File: src/rtl/div_seq_ctrl.sv
// ---------------------------------------------------------------------------
// div_seq_ctrl
//
// Purpose:
//   Sequencing front/back stage around the team's combinational divider.
//   It accepts an operand pair over a valid/ready handshake and drives the
//   divider inputs from registers. It then waits a fixed number of settle
//   cycles and captures the quotient. It computes the remainder locally and
//   presents the result over a second valid/ready handshake. A zero divisor
//   is resolved here and the divider is never consulted for it.
//
// Parameters:
//   WIDTH   operand / quotient / remainder width (must match the divider)
//   SETTLE  cycles the operands are held before quotient capture (0 acts as 1)
//
// Ports:
//   clk        clock, all state updates on the rising edge
//   rst        synchronous, active-high reset
//   in_valid   operand pair valid
//   in_ready   block can accept an operand pair
//   in_a       dividend
//   in_b       divisor
//   div_in1    registered dividend to the divider
//   div_in2    registered divisor to the divider
//   div_out    quotient from the divider
//   out_valid  result valid
//   out_ready  downstream accepts the result
//   out_q      quotient
//   out_r      remainder
//   out_dbz    divide-by-zero flag for this result
//   chk_err    quotient consistency error
//
// Configuration macro:
//   DIV_CHECK_EN  when defined, the captured quotient is sanity-checked
//                 against the operands and chk_err reports an inconsistent
//                 divider. When undefined, chk_err is tied low and no check
//                 logic is built.
// ---------------------------------------------------------------------------
module div_seq_ctrl #(
  parameter int WIDTH  = 6,
  parameter int SETTLE = 1
) (
  input  logic             clk,
  input  logic             rst,
  input  logic             in_valid,
  output logic             in_ready,
  input  logic [WIDTH-1:0] in_a,
  input  logic [WIDTH-1:0] in_b,
  output logic [WIDTH-1:0] div_in1,
  output logic [WIDTH-1:0] div_in2,
  input  logic [WIDTH-1:0] div_out,
  output logic             out_valid,
  input  logic             out_ready,
  output logic [WIDTH-1:0] out_q,
  output logic [WIDTH-1:0] out_r,
  output logic             out_dbz,
  output logic             chk_err
);

  // A settle time of zero still needs one cycle for the divider to see the
  // registered operands, so it is clamped to one.
  localparam int SETTLE_EFF = (SETTLE < 1) ? 1 : SETTLE;
  localparam int CNT_W      = $clog2(SETTLE_EFF + 1);

  typedef enum logic [1:0] {
    IDLE,
    WAIT,
    DONE
  } state_t;

  state_t             state;
  logic [CNT_W-1:0]   settle_cnt;
  logic [WIDTH-1:0]   remainder;

  // The remainder only needs the low WIDTH bits of quotient*divisor, because
  // unsigned subtraction wraps modulo 2^WIDTH. The consistency check needs
  // the full-width product to spot a quotient that overshoots the dividend.
`ifdef DIV_CHECK_EN
  logic [2*WIDTH-1:0] product;
  logic               chk_next;

  always_comb begin
    product   = {{WIDTH{1'b0}}, div_out} * {{WIDTH{1'b0}}, div_in2};
    remainder = div_in1 - product[WIDTH-1:0];
    chk_next  = (product > {{WIDTH{1'b0}}, div_in1}) || (remainder >= div_in2);
  end
`else
  logic [WIDTH-1:0] product;

  always_comb begin
    product   = div_out * div_in2;
    remainder = div_in1 - product;
  end

  assign chk_err = 1'b0;
`endif

  // Control FSM and all registered outputs. in_ready is a register, so it
  // reads 0 during reset and rises on the first edge after reset releases.
  // Accept and result handoff are never in the same cycle.
  always_ff @(posedge clk) begin
    if (rst) begin
      state      <= IDLE;
      settle_cnt <= '0;
      in_ready   <= 1'b0;
      div_in1    <= '0;
      div_in2    <= '0;
      out_valid  <= 1'b0;
      out_q      <= '0;
      out_r      <= '0;
      out_dbz    <= 1'b0;
`ifdef DIV_CHECK_EN
      chk_err    <= 1'b0;
`endif
    end else begin
      case (state)
        IDLE: begin
          if (in_valid && in_ready) begin
            div_in1  <= in_a;
            div_in2  <= in_b;
            in_ready <= 1'b0;
            if (in_b != '0) begin
              settle_cnt <= CNT_W'(SETTLE_EFF);
              state      <= WAIT;
            end else begin
              // Zero divisor: the answer is known without the divider.
              out_q     <= '1;
              out_r     <= in_a;
              out_dbz   <= 1'b1;
`ifdef DIV_CHECK_EN
              chk_err   <= 1'b0;
`endif
              out_valid <= 1'b1;
              state     <= DONE;
            end
          end else begin
            in_ready <= 1'b1;
          end
        end

        WAIT: begin
          settle_cnt <= settle_cnt - CNT_W'(1);
          if (settle_cnt == CNT_W'(1)) begin
            out_q     <= div_out;
            out_r     <= remainder;
            out_dbz   <= 1'b0;
`ifdef DIV_CHECK_EN
            chk_err   <= chk_next;
`endif
            out_valid <= 1'b1;
            state     <= DONE;
          end
        end

        DONE: begin
          if (out_ready) begin
            out_valid <= 1'b0;
            in_ready  <= 1'b1;
            state     <= IDLE;
          end
        end

        default: begin
          state     <= IDLE;
          out_valid <= 1'b0;
          in_ready  <= 1'b0;
        end
      endcase
    end
  end

endmodule
File: config.mk
export PLATFORM = ihp-sg13g2
export DESIGN_NAME = div_seq_ctrl
export DESIGN_NICKNAME = d
export VERILOG_FILES = /design/src/rtl/div_seq_ctrl.sv
export SDC_FILE = /design/constraint.sdc
export NUM_CORES = 1
export LEC_CHECK = 0
export BUFFER_PORTS_ARGS = -buffer_cell sg13g2_buf_2
export CAP_MARGIN = 20
export CORE_UTILIZATION = 55
export CTS_CLUSTER_DIAMETER = 30
export DETAILED_ROUTE_END_ITERATION = 8
export GPL_TIMING_DRIVEN = 1
export PLACE_DENSITY = 0.8
export SYNTH_ARGS = -nofsm -noshare
export SYNTH_HDL_FRONTEND = slang
export SYNTH_SLANG_ARGS = --single-unit
File: constraint.sdc
create_clock -name clk -period 3.7 [get_ports clk]
set_input_delay 0 -clock clk [delete_from_list [all_inputs] [get_ports clk]]
set_output_delay 0 -clock clk [all_outputs]
set_load 0.02 [all_outputs]
Word level (Yosys, flattened, before mapping)

Cells that the tools add are included.

Logic and storage cells: 56
Register bits after elaboration: 30
Bits of input ports: 22
Output and inout port bits: 28

$add $sub $neg: 2
$mul: 1
Reduce and logical (&&, ||, !) cells: 10
Multiplexer cells: 26
Equal/unequal tests: 7
Bitwise gates (word level): 1

Operator list:

| operator                                       | number |
|---|---|
| 2-to-1 mux 6 bit                               | 6 |
| one-hot mux 6 bit (2 select lines)             | 2 |
| != test 2 bit (second input constant)          | 5 |
| 2-to-1 mux 1 bit                               | 9 |
| 2-to-1 mux 2 bit                               | 4 |
| AND reduction 4 bit                            | 2 |
| multiplier 6 x 6 -> 6 bit                      | 1 |
| one-hot mux 1 bit (3 select lines)             | 2 |
| one-hot mux 2 bit (3 select lines)             | 1 |
| AND reduction 3 bit                            | 2 |
| nonzero test 6 bit                             | 1 |
| subtractor 6 bit                               | 1 |
| one-hot mux 1 bit (2 select lines)             | 2 |
| AND reduction 2 bit                            | 2 |
| == test 2 x 1 -> 1 bit (second input constant) | 1 |
| == test 2 bit (second input constant)          | 1 |
| logical NOT 2 bit                              | 1 |
| nonzero test 2 bit                             | 1 |
| logical AND 1 bit                              | 1 |
| inverter 1 bit                                 | 1 |
| subtractor 1 bit (second input constant)       | 1 |

Logic depth before layout (Yosys ltp)

Gate-level depths: netlist (run 1).

Depth in word-level cells: 4
Depth in mapped cells: 11
Depth with buffers taken out: 9

Worst setup path after synthesis (run 1)

No wires, ideal clock.

Path type: register to register
From: register div_in2[3]
To: register out_r[5]
Setup slack: 2.018 ns
Data required time: 3.582 ns
Arrival: 1.564 ns
Library setup time: 0.118 ns
Stages on the path, launching flop included: 11
Cells stage by stage: dfrbpq_1 > buf_4 > nand2_1 > xor2_1 > xnor2_1 > xnor2_1 > nand4_1 > a221oi_1 > xnor2_1 > or4_1 > and4_1

Longest elaborated chain between the ends: 4

RTL lines:

| element                            | RTL line | RTL |
|---|---|---|
| from (decl)                        | 50       | `output logic [WIDTH-1:0] div_in2,` |
| from (signal assigned)             | 120      | `div_in2 <= in_b;` |
| multiplier 6 x 6 -> 6 bit          | 91       | `product = div_out * div_in2;` |
| subtractor 6 bit                   | 92       | `remainder = div_in1 - product;` |
| 2-to-1 mux 6 bit                   | 143      | `if (settle_cnt == CNT_W'(1)) begin` |
| one-hot mux 6 bit (2 select lines) | 116      | `case (state)` |
| to (signal assigned)               | 128      | `out_r <= in_a;` |
| to (signal assigned)               | 145      | `out_r <= remainder;` |
| to (decl)                          | 55       | `output logic [WIDTH-1:0] out_r,` |

Every way passes these cells. The select of a mux whose other input is x is not followed.
A chain may end at the register's enable or synchronous reset.

Worst setup path after layout (run 1)

From: register div_in2[2]
To: register out_r[5]

The elaborated chain is that of the path after synthesis.

==> results of run 1 <==
## how the worst min path moves through the flow
stage                     from                       to  depth (start not counted)
floorplan              in_a[0]  div_in1[0]$_SDFFE_PP0P_                          2
finish               out_ready    state[1]$_SDFFE_PP0P_                          3
global placement           rst  div_in1[2]$_SDFFE_PP0P_                          2
global route         out_ready    state[1]$_SDFFE_PP0P_                          3
detailed placement         rst  div_in1[2]$_SDFFE_PP0P_                          2
CTS                 div_out[4]    out_q[4]$_SDFFE_PP0P_                          3
## metrics by stage
stage | hold slack [ns] | power (mW) | instance area, sq um | worst slack [ns]
2_1_floorplan | 0.106 | 0.637 | 4330 | 2.02
3_3_place_gp | 0.159 | 0.688 | 4720 | 1.89
3_5_place_dp | 0.159 | 0.693 | 4720 | 1.80
4_1_cts | 0.0000767 | 0.873 | 5090 | 1.79
5_1_grt | 0.0160 | 0.910 | 5110 | 1.58
6_report | 0.0268 | 0.869 | 5110 | 1.80
## registers in the layout (all words and copies together) (netlist names)
name / flops
out_valid: 1
div_in1: 6
out_r: 6
out_dbz: 1
out_q: 6
settle_cnt: 1
state: 2
div_in2: 6
in_ready: 1
## logic make-up (layout without fill, tap and decap cells)
kind of cell              Yosys count  in the layout  share of synthesized area (%)
AOI/OAI and AO/OA                  71             71                           17.8
muxes                               3              3                           1.37
DFF                                30             30                           35.7
buffers and inverters              33            111                           7.05
xor gates and xnor gates           27             27                           9.51
other                               2             31                          0.352
and+or+nand+nor                   136            136                           28.2
## worst register-to-register path: stages, from the launching register on
cell,delay [ns]
dfrbpq_1,0.25
buf_1,0.18
nand4_1,0.16
o21ai_1,0.12
xnor2_1,0.14
xnor2_1,0.19
nand4_1,0.15
a221oi_1,0.17
xnor2_1,0.14
or4_1,0.22
and4_1,0.09
## routing by layer
layer | wire length, microns | up-vias | share of wire (%)
Metal1 | - | 1240 | -
Metal4 | 383 | 0 | 4.3
Metal5 | 0 | - | 0
Metal2 | 5010 | 1052 | 56
Metal3 | 3560 | 64 | 40
## cell usage after synthesis (all sizes together)
cell | number | area, sq um
nor3 | 9 | 81.6
dfrbpq | 30 | 1470
nand2 | 59 | 428
and2 | 9 | 81.6
nand4 | 10 | 109
a221oi | 8 | 116
nand3b | 7 | 88.9
mux2 | 3 | 56.2
a22oi | 8 | 86.8
a21o | 9 | 114
o21ai | 14 | 127
nor4 | 2 | 21.8
nor2 | 19 | 138
buf | 21 | 225
and3 | 2 | 25.4
nand3 | 5 | 45.4
or4 | 1 | 14.5
tielo | 1 | 7.26
a21oi | 32 | 290
or2 | 4 | 36.3
nand2b | 3 | 27.2
inv | 12 | 65.3
and4 | 2 | 29.0
nor2b | 4 | 36.3
tiehi | 1 | 7.26
xor2 | 9 | 131
xnor2 | 18 | 261
## placed cells by master, fill, tap and decap left out, types with 3 or more instances in the layout
cell / count
dlygate4sd3_1: 15
or2_1: 4
nor2b_1: 4
inv_1: 14
a21o_1: 9
o21ai_1: 14
nor2_1: 19
a221oi_1: 8
nand4_1: 10
and2_1: 9
buf_1: 25
nand2_1: 59
nor3_1: 9
xor2_1: 9
dfrbpq_1: 30
nand3b_1: 7
tiehi: 30
buf_4: 9
a21oi_1: 32
nand2b_1: 3
xnor2_1: 18
a22oi_1: 8
buf_2: 48
nand3_1: 5
## power by group
group	total [mW]	switching, mW	internal, mW
clock network	0.167	0.0770	0.0903
registers	0.487	0.0137	0.474
logic	0.215	0.124	0.0909
## final cells by class
cell class | instances | share of cell area, %
Inverter | 12 | 1.28
Tie cell | 31 | 4.40
Timing Repair Buffer | 88 | 16.9
Multi-Input combinational cell | 237 | 45.9
Sequential cell | 30 | 28.8
Clock buffer | 9 | 2.56
Clock inverter | 2 | 0.213
==> metrics, run 1 <==
total clock sinks=30; Die Footprint=14,800 sq um; Metal4 usage in global routing=less than 1%; hold_buf cts=14; Clock Tree Buf Depth=2; R2R depth=10; Overflow after GRT=0; antenna viol nets, final=0; Max-Cap Viols=0; hpwl dp=a little over 7 mm; outcome=complete, no violations; io pins=50; slew margin rel.=a little over four fifths; DRC viols=0; RSZ-0062 raised after global routing=false; most used cell, CP=xnor2_1; PostCTS Resize Cnt=0; Pre-antenna DRT Iters=4; Placed Instances=383; P_leak=between 150 and 200 nW; Metal3 track demand over resource=12.6%; Worst path max stage delay=approximately 0.25 ns; violation count after the first detailed-route iteration=220; drt wl/cell=21.9 microns; Final Critical Period=around 1.9 ns; FF-to-FF End=out_r[5]$_SDFFE_PP0P_; worst path bufs/invs=1; Worst Skew=0.00660 ns; final worst path period share=slightly above 50%; area occupied by multi-input gates=~2300 sq um; H-tree depth=3; layout cell share with drive strength beyond 1=14.2%; critical path's slowest cell=dfrbpq_1; Crit path required time=3.81 ns; GRT Total Usage=roughly 8.6%; Post-Syn Area=4120 sq um; Die Span Y=approximately 120 microns; area delta synth->final=24.0%; vias=2,356; Max VDD drop=1.62 mV; register-to-register path setup slack=between 1.5 and 2 ns; Crit Path Category=register to register; final cell utilization of the core=roughly 72%; Non-Filler Instances=~410; Clk Latency, worst-skew pair=between 0.2 and 0.25 ns; worst reg2reg path startpoint=div_in2[2]$_SDFFE_PP0P_; total negative slack=0 ns; Metal2 GRT Util=22.9%; Placeable Area=between 7000 and 8000 sq um; syn avg cell area=around 14 sq um; Max Slew Vio Count=0; CTS Buf Count=9; cell family with most CP delay=simple AND/OR/NAND/NOR gates; Buffers on Ports=48; antenna diode count=0; CP Cell Sequence=buf_1, nand4_1, o21ai_1, xnor2_1, xnor2_1, nand4_1, a221oi_1, xnor2_1, or4_1, and4_1; Yosys Warn Count=1; synthesized instance count=approximately 300; worst min path class=input pin to register; vias per cell=5.76; crit end category=register; Net count, final=between 400 and 500; largest net degree at the start of global routing=9; FILL cells=approximately 370; Worst-Margin Slew=between 0.3 and 0.4 ns; die width=122 microns; Root Driver=buf_4; GP Congestion=~0.5; first-pass GRT wire length=approximately 14 mm; antenna violations before repair=0; Startpoint Class=register; Site Rows=22; Arr. time, crit path=2.01 ns; n_taps=0; Worst path depth=10; CTS tree=built; Clock Pin Slew Worst Setup and Hold Paths=0.04 ns; Crit. Startpoint=div_in2[2]$_SDFFE_PP0P_; crit-path max FO=8; drt total wl=8.95 mm; vias in the first global route=about 2,400; #FFs+latches synth=30; Worst setup endpoint=out_r[5]$_SDFFE_PP0P_; max frequency=525 MHz; final hold violations=0; final number of setup-violating endpoints=0; setup bufs post-CTS=0; starting density of the core=57.7%; GRT busiest layer=Metal2; post-synthesis cell type count=30; Seq/Total Area, Yosys=between 30 and 40%; PD cells=approximately 170 nW/um^2; register area=1470 sq um; max-fanout violation count=0
(Power assumes the default switching activity.)
==> run 2: changes to the inputs <==
--- a/config.mk
+++ b/config.mk
@@ -7,11 +7,11 @@
 export LEC_CHECK = 0
 export BUFFER_PORTS_ARGS = -buffer_cell sg13g2_buf_2
 export CAP_MARGIN = 20
-export CORE_UTILIZATION = 55
+export CORE_UTILIZATION = 51
 export CTS_CLUSTER_DIAMETER = 30
 export DETAILED_ROUTE_END_ITERATION = 8
 export GPL_TIMING_DRIVEN = 1
-export PLACE_DENSITY = 0.8
+export PLACE_DENSITY = 0.78
 export SYNTH_ARGS = -nofsm -noshare
 export SYNTH_HDL_FRONTEND = slang
 export SYNTH_SLANG_ARGS = --single-unit
==> constraint.sdc (replaced) <==
create_clock -name clk -period 1.57 [get_ports clk]
set_input_delay 0 -clock clk [delete_from_list [all_inputs] [get_ports clk]]
set_output_delay 0 -clock clk [all_outputs]
set_load 0.02 [all_outputs]
==> run 2 against run 1 <==
Effect of this change:
- the flow now finishes with violations (negative setup slack)
- die area increased by 5.6%
- largest cell class unchanged
- hold slack worse by 0.0089 ns
- sequential share of layout area is 2.0 points lower
- cell count up 8.3%
==> metrics, run 2 (synthesis gave the netlist of run 1 again) <==
Final Critical Period=roughly 1.6 ns; Clk Latency, worst-skew pair=between 0.2 and 0.25 ns; Arr. time, crit path=1.74 ns; Max-Cap Viols=0; H-tree depth=3; CTS tree=built; Overflow after GRT=0; antenna diode count=0; Clock Tree Buf Depth=2; Max VDD drop=between 3 and 4 mV; CTS Buf Count=9; vias in the first global route=~2,500; starting density of the core=between 50 and 60%; GRT Total Usage=between 8 and 9%; wl on Metal2=~5.2 mm; Placed Instances=399; worst min path class=input pin to register; max-fanout violation count=0; Die Footprint=approximately 16,000 sq um; CP Cell Sequence=buf_8, buf_8, nand2_2, a21o_1, nand4_1, nand3_1, buf_2, a221oi_1, a221oi_1, xor2_1, a221oi_1; worst reg2reg path startpoint=div_in2[1]$_SDFFE_PP0P_; drt total wl=around 9.9 mm; violation count after the first detailed-route iteration=about 210; Die Span Y=around 120 microns; drt wl/cell=22.4 microns; first-pass GRT wire length=between 15 and 20 mm; R2R depth=11; final number of setup-violating endpoints=3; vias=2,538; Site Rows=23; Max Slew Vio Count=0; Pre-antenna DRT Iters=4; antenna violations before repair=0; hpwl dp=~7.3 mm; register-to-register path setup slack=-0.08 ns; n_taps=0; vias per cell=about 5.7; crit-path max FO=7; total clock sinks=30; max frequency=slightly above 600 MHz; layout cell share with drive strength beyond 1=19.2%; P_leak=about 170 nW; GP Congestion=0.506; Worst Skew=0.00627 ns; failing checks=negative setup slack; Root Driver=buf_4; Crit Path Category=register to register; Worst-Margin Slew=roughly 0.25 ns; setup ws final=-0.0764 ns; wire length on Metal4=between 500 and 600 microns; die width=approximately 120 microns; RSZ-0062 raised after global routing=true; Metal3 WL=4.16 mm; antenna viol nets, final=0; PD cells=slightly below 400 nW/um^2; Crit. Startpoint=div_in2[1]$_SDFFE_PP0P_; pre-CTS setup slack=-0.0382 ns; Crit path required time=approximately 1.7 ns; io pins=50; area delta synth->final=34.1%; final hold violations=0; Placeable Area=between 7000 and 8000 sq um; final worst path period share=105%; FF-to-FF End=out_r[4]$_SDFFE_PP0P_; DRC viols=0; outcome=finished with violations; Buffers on Ports=48; Worst setup endpoint=out_r[4]$_SDFFE_PP0P_; Net count, final=460; commonest non-fill, non-tap cells in the layout=buf_2 (56), nand2_1 (55), buf_1 (45); Clock Pin Slew Worst Setup and Hold Paths=0.04 ns; critical path's slowest cell=dfrbpq_2; Startpoint Class=register; crit end category=register; most used cell, CP=a221oi_1; largest net degree at the start of global routing=9; most common cell after layout, fill and taps aside=buf_2; slew margin rel.=between 80% and 90%; Tot Pwr=roughly 2.2 mW; Worst path max stage delay=approximately 0.23 ns; Non-Filler Instances=443
-- run 2: what timing repair did --
item,4_1_cts,5_1_grt
setup endpoints to repair,2,6
hold buffers,16,0
gates resized for setup,11,11
pin swaps,14,12
setup buffers,8,4
hold endpoints to repair,19,0
-- run 2: layout make-up --
class                           count  area [sq um]
Multi-Input combinational cell    237          2400
Clock buffer                       14           167
Fill cell                         392          2240
Timing Repair Buffer              117          1180
Clock inverter                      2          10.9
Sequential cell                    30          1480
Tie cell                           31           225
Inverter                           12          65.3
-- run 2: report_power, final --
group / switching (mW) / total (mW) / internal, mW
Clock: 0.211 / 0.460 / 0.249
Combinational: 0.314 / 0.567 / 0.253
Sequential: 0.0382 / 1.16 / 1.12
-- run 2: worst max-delay path: cells and delay by family, from the launching register on --
family	cells	cell delay (ns)
simple gates	3	0.25
compound gates	4	0.60
buf+inv	3	0.29
xor+xnor	1	0.13
flops	1	0.23
-- run 2: worst min-delay path by stage --
stage                                         end  depth (start not counted)  startpoint  slack [ns]
after global placement    div_in1[1]$_SDFFE_PP0P_                          3     in_a[1]        0.18
after detailed placement  div_in1[1]$_SDFFE_PP0P_                          3     in_a[1]        0.18
after CTS                   out_q[1]$_SDFFE_PP0P_                          3  div_out[1]        0.01
after floorplan           div_in1[0]$_SDFFE_PP0P_                          2     in_a[0]        0.11
final                       out_q[1]$_SDFFE_PP0P_                          3  div_out[1]        0.02
after global routing        out_q[1]$_SDFFE_PP0P_                          3  div_out[1]        0.02
-- run 2: through the flow --
| step | TNS [ns] | instance area, sq um | hold WS, ns | util, % |
|---|---|---|---|---|
| 2_1_floorplan | -0.0280 | 4360 | 0.106 | - |
| 3_3_place_gp | 0 | 4890 | 0.176 | 63.0 |
| 3_5_place_dp | -0.0742 | 4890 | 0.185 | 63.0 |
| 4_1_cts | -0.0390 | 5430 | 0.00953 | 70.0 |
| 5_1_grt | -0.584 | 5520 | 0.0228 | 71.2 |
| 6_report | -0.162 | 5520 | 0.0179 | 71.2 |
-- run 2: per-layer routing --
| layer | GRT usage, % | part of all wire, % |
|---|---|---|
| Metal2 | 24.0 | 52 |
| Metal3 | 12.8 | 42 |
| Metal4 | 0.307 | 5.5 |
| Metal5 | 0 | 0.10 |
==> run 3: changes to the inputs <==
--- a/config.mk
+++ b/config.mk
@@ -12,6 +12,7 @@
 export DETAILED_ROUTE_END_ITERATION = 8
 export GPL_TIMING_DRIVEN = 1
 export PLACE_DENSITY = 0.78
+export SETUP_SLACK_MARGIN = 0.3
 export SYNTH_ARGS = -nofsm -noshare
 export SYNTH_HDL_FRONTEND = slang
 export SYNTH_SLANG_ARGS = --single-unit
==> run 3 against run 2 <==
Effect of this change:
- the run still ends with negative setup slack unresolved
- cell count is 3.4% higher
- first-iteration DRC count up 12%
- power about the same
- maximum frequency decreased by 2.5%
- sequential cell count unchanged
==> metrics, run 3 (synthesis gave the netlist of run 1 again) <==
outcome=finished with violations; failing checks=negative setup slack; PD cells=387 nW/um^2; Worst Skew=0.0100 ns; crit end category=register; Crit. Startpoint=div_in2[1]$_SDFFE_PP0P_; Overflow after GRT=0; CTS tree=built; layout cell share with drive strength beyond 1=between 10% and 20%; Max Slew Vio Count=0; H-tree depth=3; final worst path period share=108%; vias in the first global route=roughly 2,500; Net count, final=about 480; commonest non-fill, non-tap cells in the layout=buf_1 (58), buf_2 (58), nand2_1 (57); register area=1480 sq um; antenna diode count=0; Arr. time, crit path=1.79 ns; crit-path max FO=6; largest net degree at the start of global routing=9; n_taps=0; vias per cell=5.72; final hold violations=0; Max VDD drop=5.15 mV; register-to-register path setup slack=-0.12 ns; violation count after the first detailed-route iteration=roughly 240; Crit Path Category=register to register; Tot Pwr=2.18 mW; area delta synth->final=36.7%; total negative slack=-0.233 ns; area occupied by multi-input gates=~2400 sq um; Clk network pwr share=around a fifth; switching part of the total=between 20% and 30%; hpwl dp=roughly 7.3 mm; Crit path required time=around 1.7 ns; starting density of the core=between 50% and 60%; max frequency=about 600 MHz; sequential share of power=roughly 53%; total clock sinks=30; antenna violations before repair=0; net switching power=about 0.55 mW; drt wl/cell=about 22 microns; worst min path class=input pin to register; final number of setup-violating endpoints=3; Buffers on Ports=between 40 and 50; io pins=50; slew margin rel.=86.9%; Die Span Y=125 microns; vias=around 2,600; GP Congestion=0.503; RSZ-0062 raised after global routing=true; Pre-antenna DRT Iters=5; Site Rows=23; Die Footprint=~16,000 sq um; Hold Crit Start=out_ready; Pint=between 1.5 and 2 mW; max-fanout violation count=0; Clk Latency, worst-skew pair=between 0.2 and 0.25 ns; first-pass GRT wire length=15.6 mm; DRC viols=0; antenna viol nets, final=0; CTS Buf Count=9; Root Driver=buf_4; worst reg2reg path startpoint=div_in2[1]$_SDFFE_PP0P_; Worst-Margin Slew=approximately 0.33 ns; setup ws final=-0.119 ns; GRT Total Usage=between 8 and 9%; drt total wl=9.85 mm; die width=between 100 and 150 microns; Placeable Area=a little under 8000 sq um; Clock Pin Slew Worst Setup and Hold Paths=about 0.040 ns; Gate power share=a little over a quarter; Clock Tree Buf Depth=2; Max-Cap Viols=0; Final Critical Period=~1.7 ns; FILL cells=404; Startpoint Class=register; P_leak=about 160 nW
run 3: changes by cell type in the layout (fill, tap and decap cells not counted), moves of 2 or more:
cell           previous run  this run
nand2_2                   4         2
dlygate4sd3_1            16        14
nand2_1                  55        57
buf_2                    56        58
buf_1                    45        58
run 3: power by group through the flow:
stage          Sequential (mW)  Clock, mW  Combinational [mW]
6_report                  1.15      0.458               0.570
4_1_cts                   1.15      0.473               0.547
3_3_place_gp              1.16          0               0.490
5_1_grt                   1.16      0.517               0.624
3_5_place_dp              1.16          0               0.499
2_1_floorplan             1.18          0               0.325
run 3: final cells by class:
class / count / area share, %
clock buffers: 14 / 2.96
clock inverters: 2 / 0.193
inverters: 12 / 1.19
multi-input cells: 237 / 42.4
flip-flops and latches: 30 / 26.2
tie cells: 31 / 3.99
repair buffers: 132 / 23.0
run 3: path summary, 6_finish.rpt:
check / to / cells after the start
worst max-delay path: out_r[5]$_SDFFE_PP0P_ / 12
worst min-delay path: in_ready$_SDFFE_PP0P_ / 3
worst max register to register: out_r[5]$_SDFFE_PP0P_ / 12
worst min register to register: out_r[2]$_SDFFE_PP0P_ / 2
run 3: metrics by stage:
| step | hold WS [ns] | instances | area, sq um | worst slack [ns] | util, % |
|---|---|---|---|---|---|
| after global placement | 0.166 | 406 | 4940 | -0.0312 | 63.7 |
| after detailed placement | 0.171 | 406 | 4940 | -0.0760 | 63.7 |
| after floorplan | 0.106 | 331 | 4360 | -0.0280 | - |
| final | 0.0135 | 458 | 5630 | -0.119 | 72.6 |
| after CTS | 0.00320 | 450 | 5550 | 0.0186 | 71.5 |
| after global routing | 0.00102 | 458 | 5630 | -0.257 | 72.6 |
run 3: layer usage:
metal / share of wire (%) / routed length [microns] / GRT usage (%)
Metal4: 5.7 / 557 / 0.0307
Metal5: 0.40 / 39 / 0
Metal3: 42 / 4110 / 13.0
Metal2: 52 / 5150 / 24.0
run 3: worst max-delay path: stages (launching register included):
cell and delay [ns]:
dfrbpq_2 0.23, nand4_1 0.18, buf_1 0.12, buf_1 0.07, buf_1 0.06, buf_1 0.07, nand2_1 0.05, a221oi_1 0.09
nor4_2 0.16, xnor2_1 0.14, xnor2_1 0.15, or4_1 0.12, and4_1 0.12
run 3: what timing repair did:
item,in CTS,in global routing
endpoints found under the setup margin,8,10
endpoints found under the hold margin,15,0
setup buffers,14,8
pin swaps,25,21
cloned,0,0
resized for setup,17,5
hold buffers,14,0
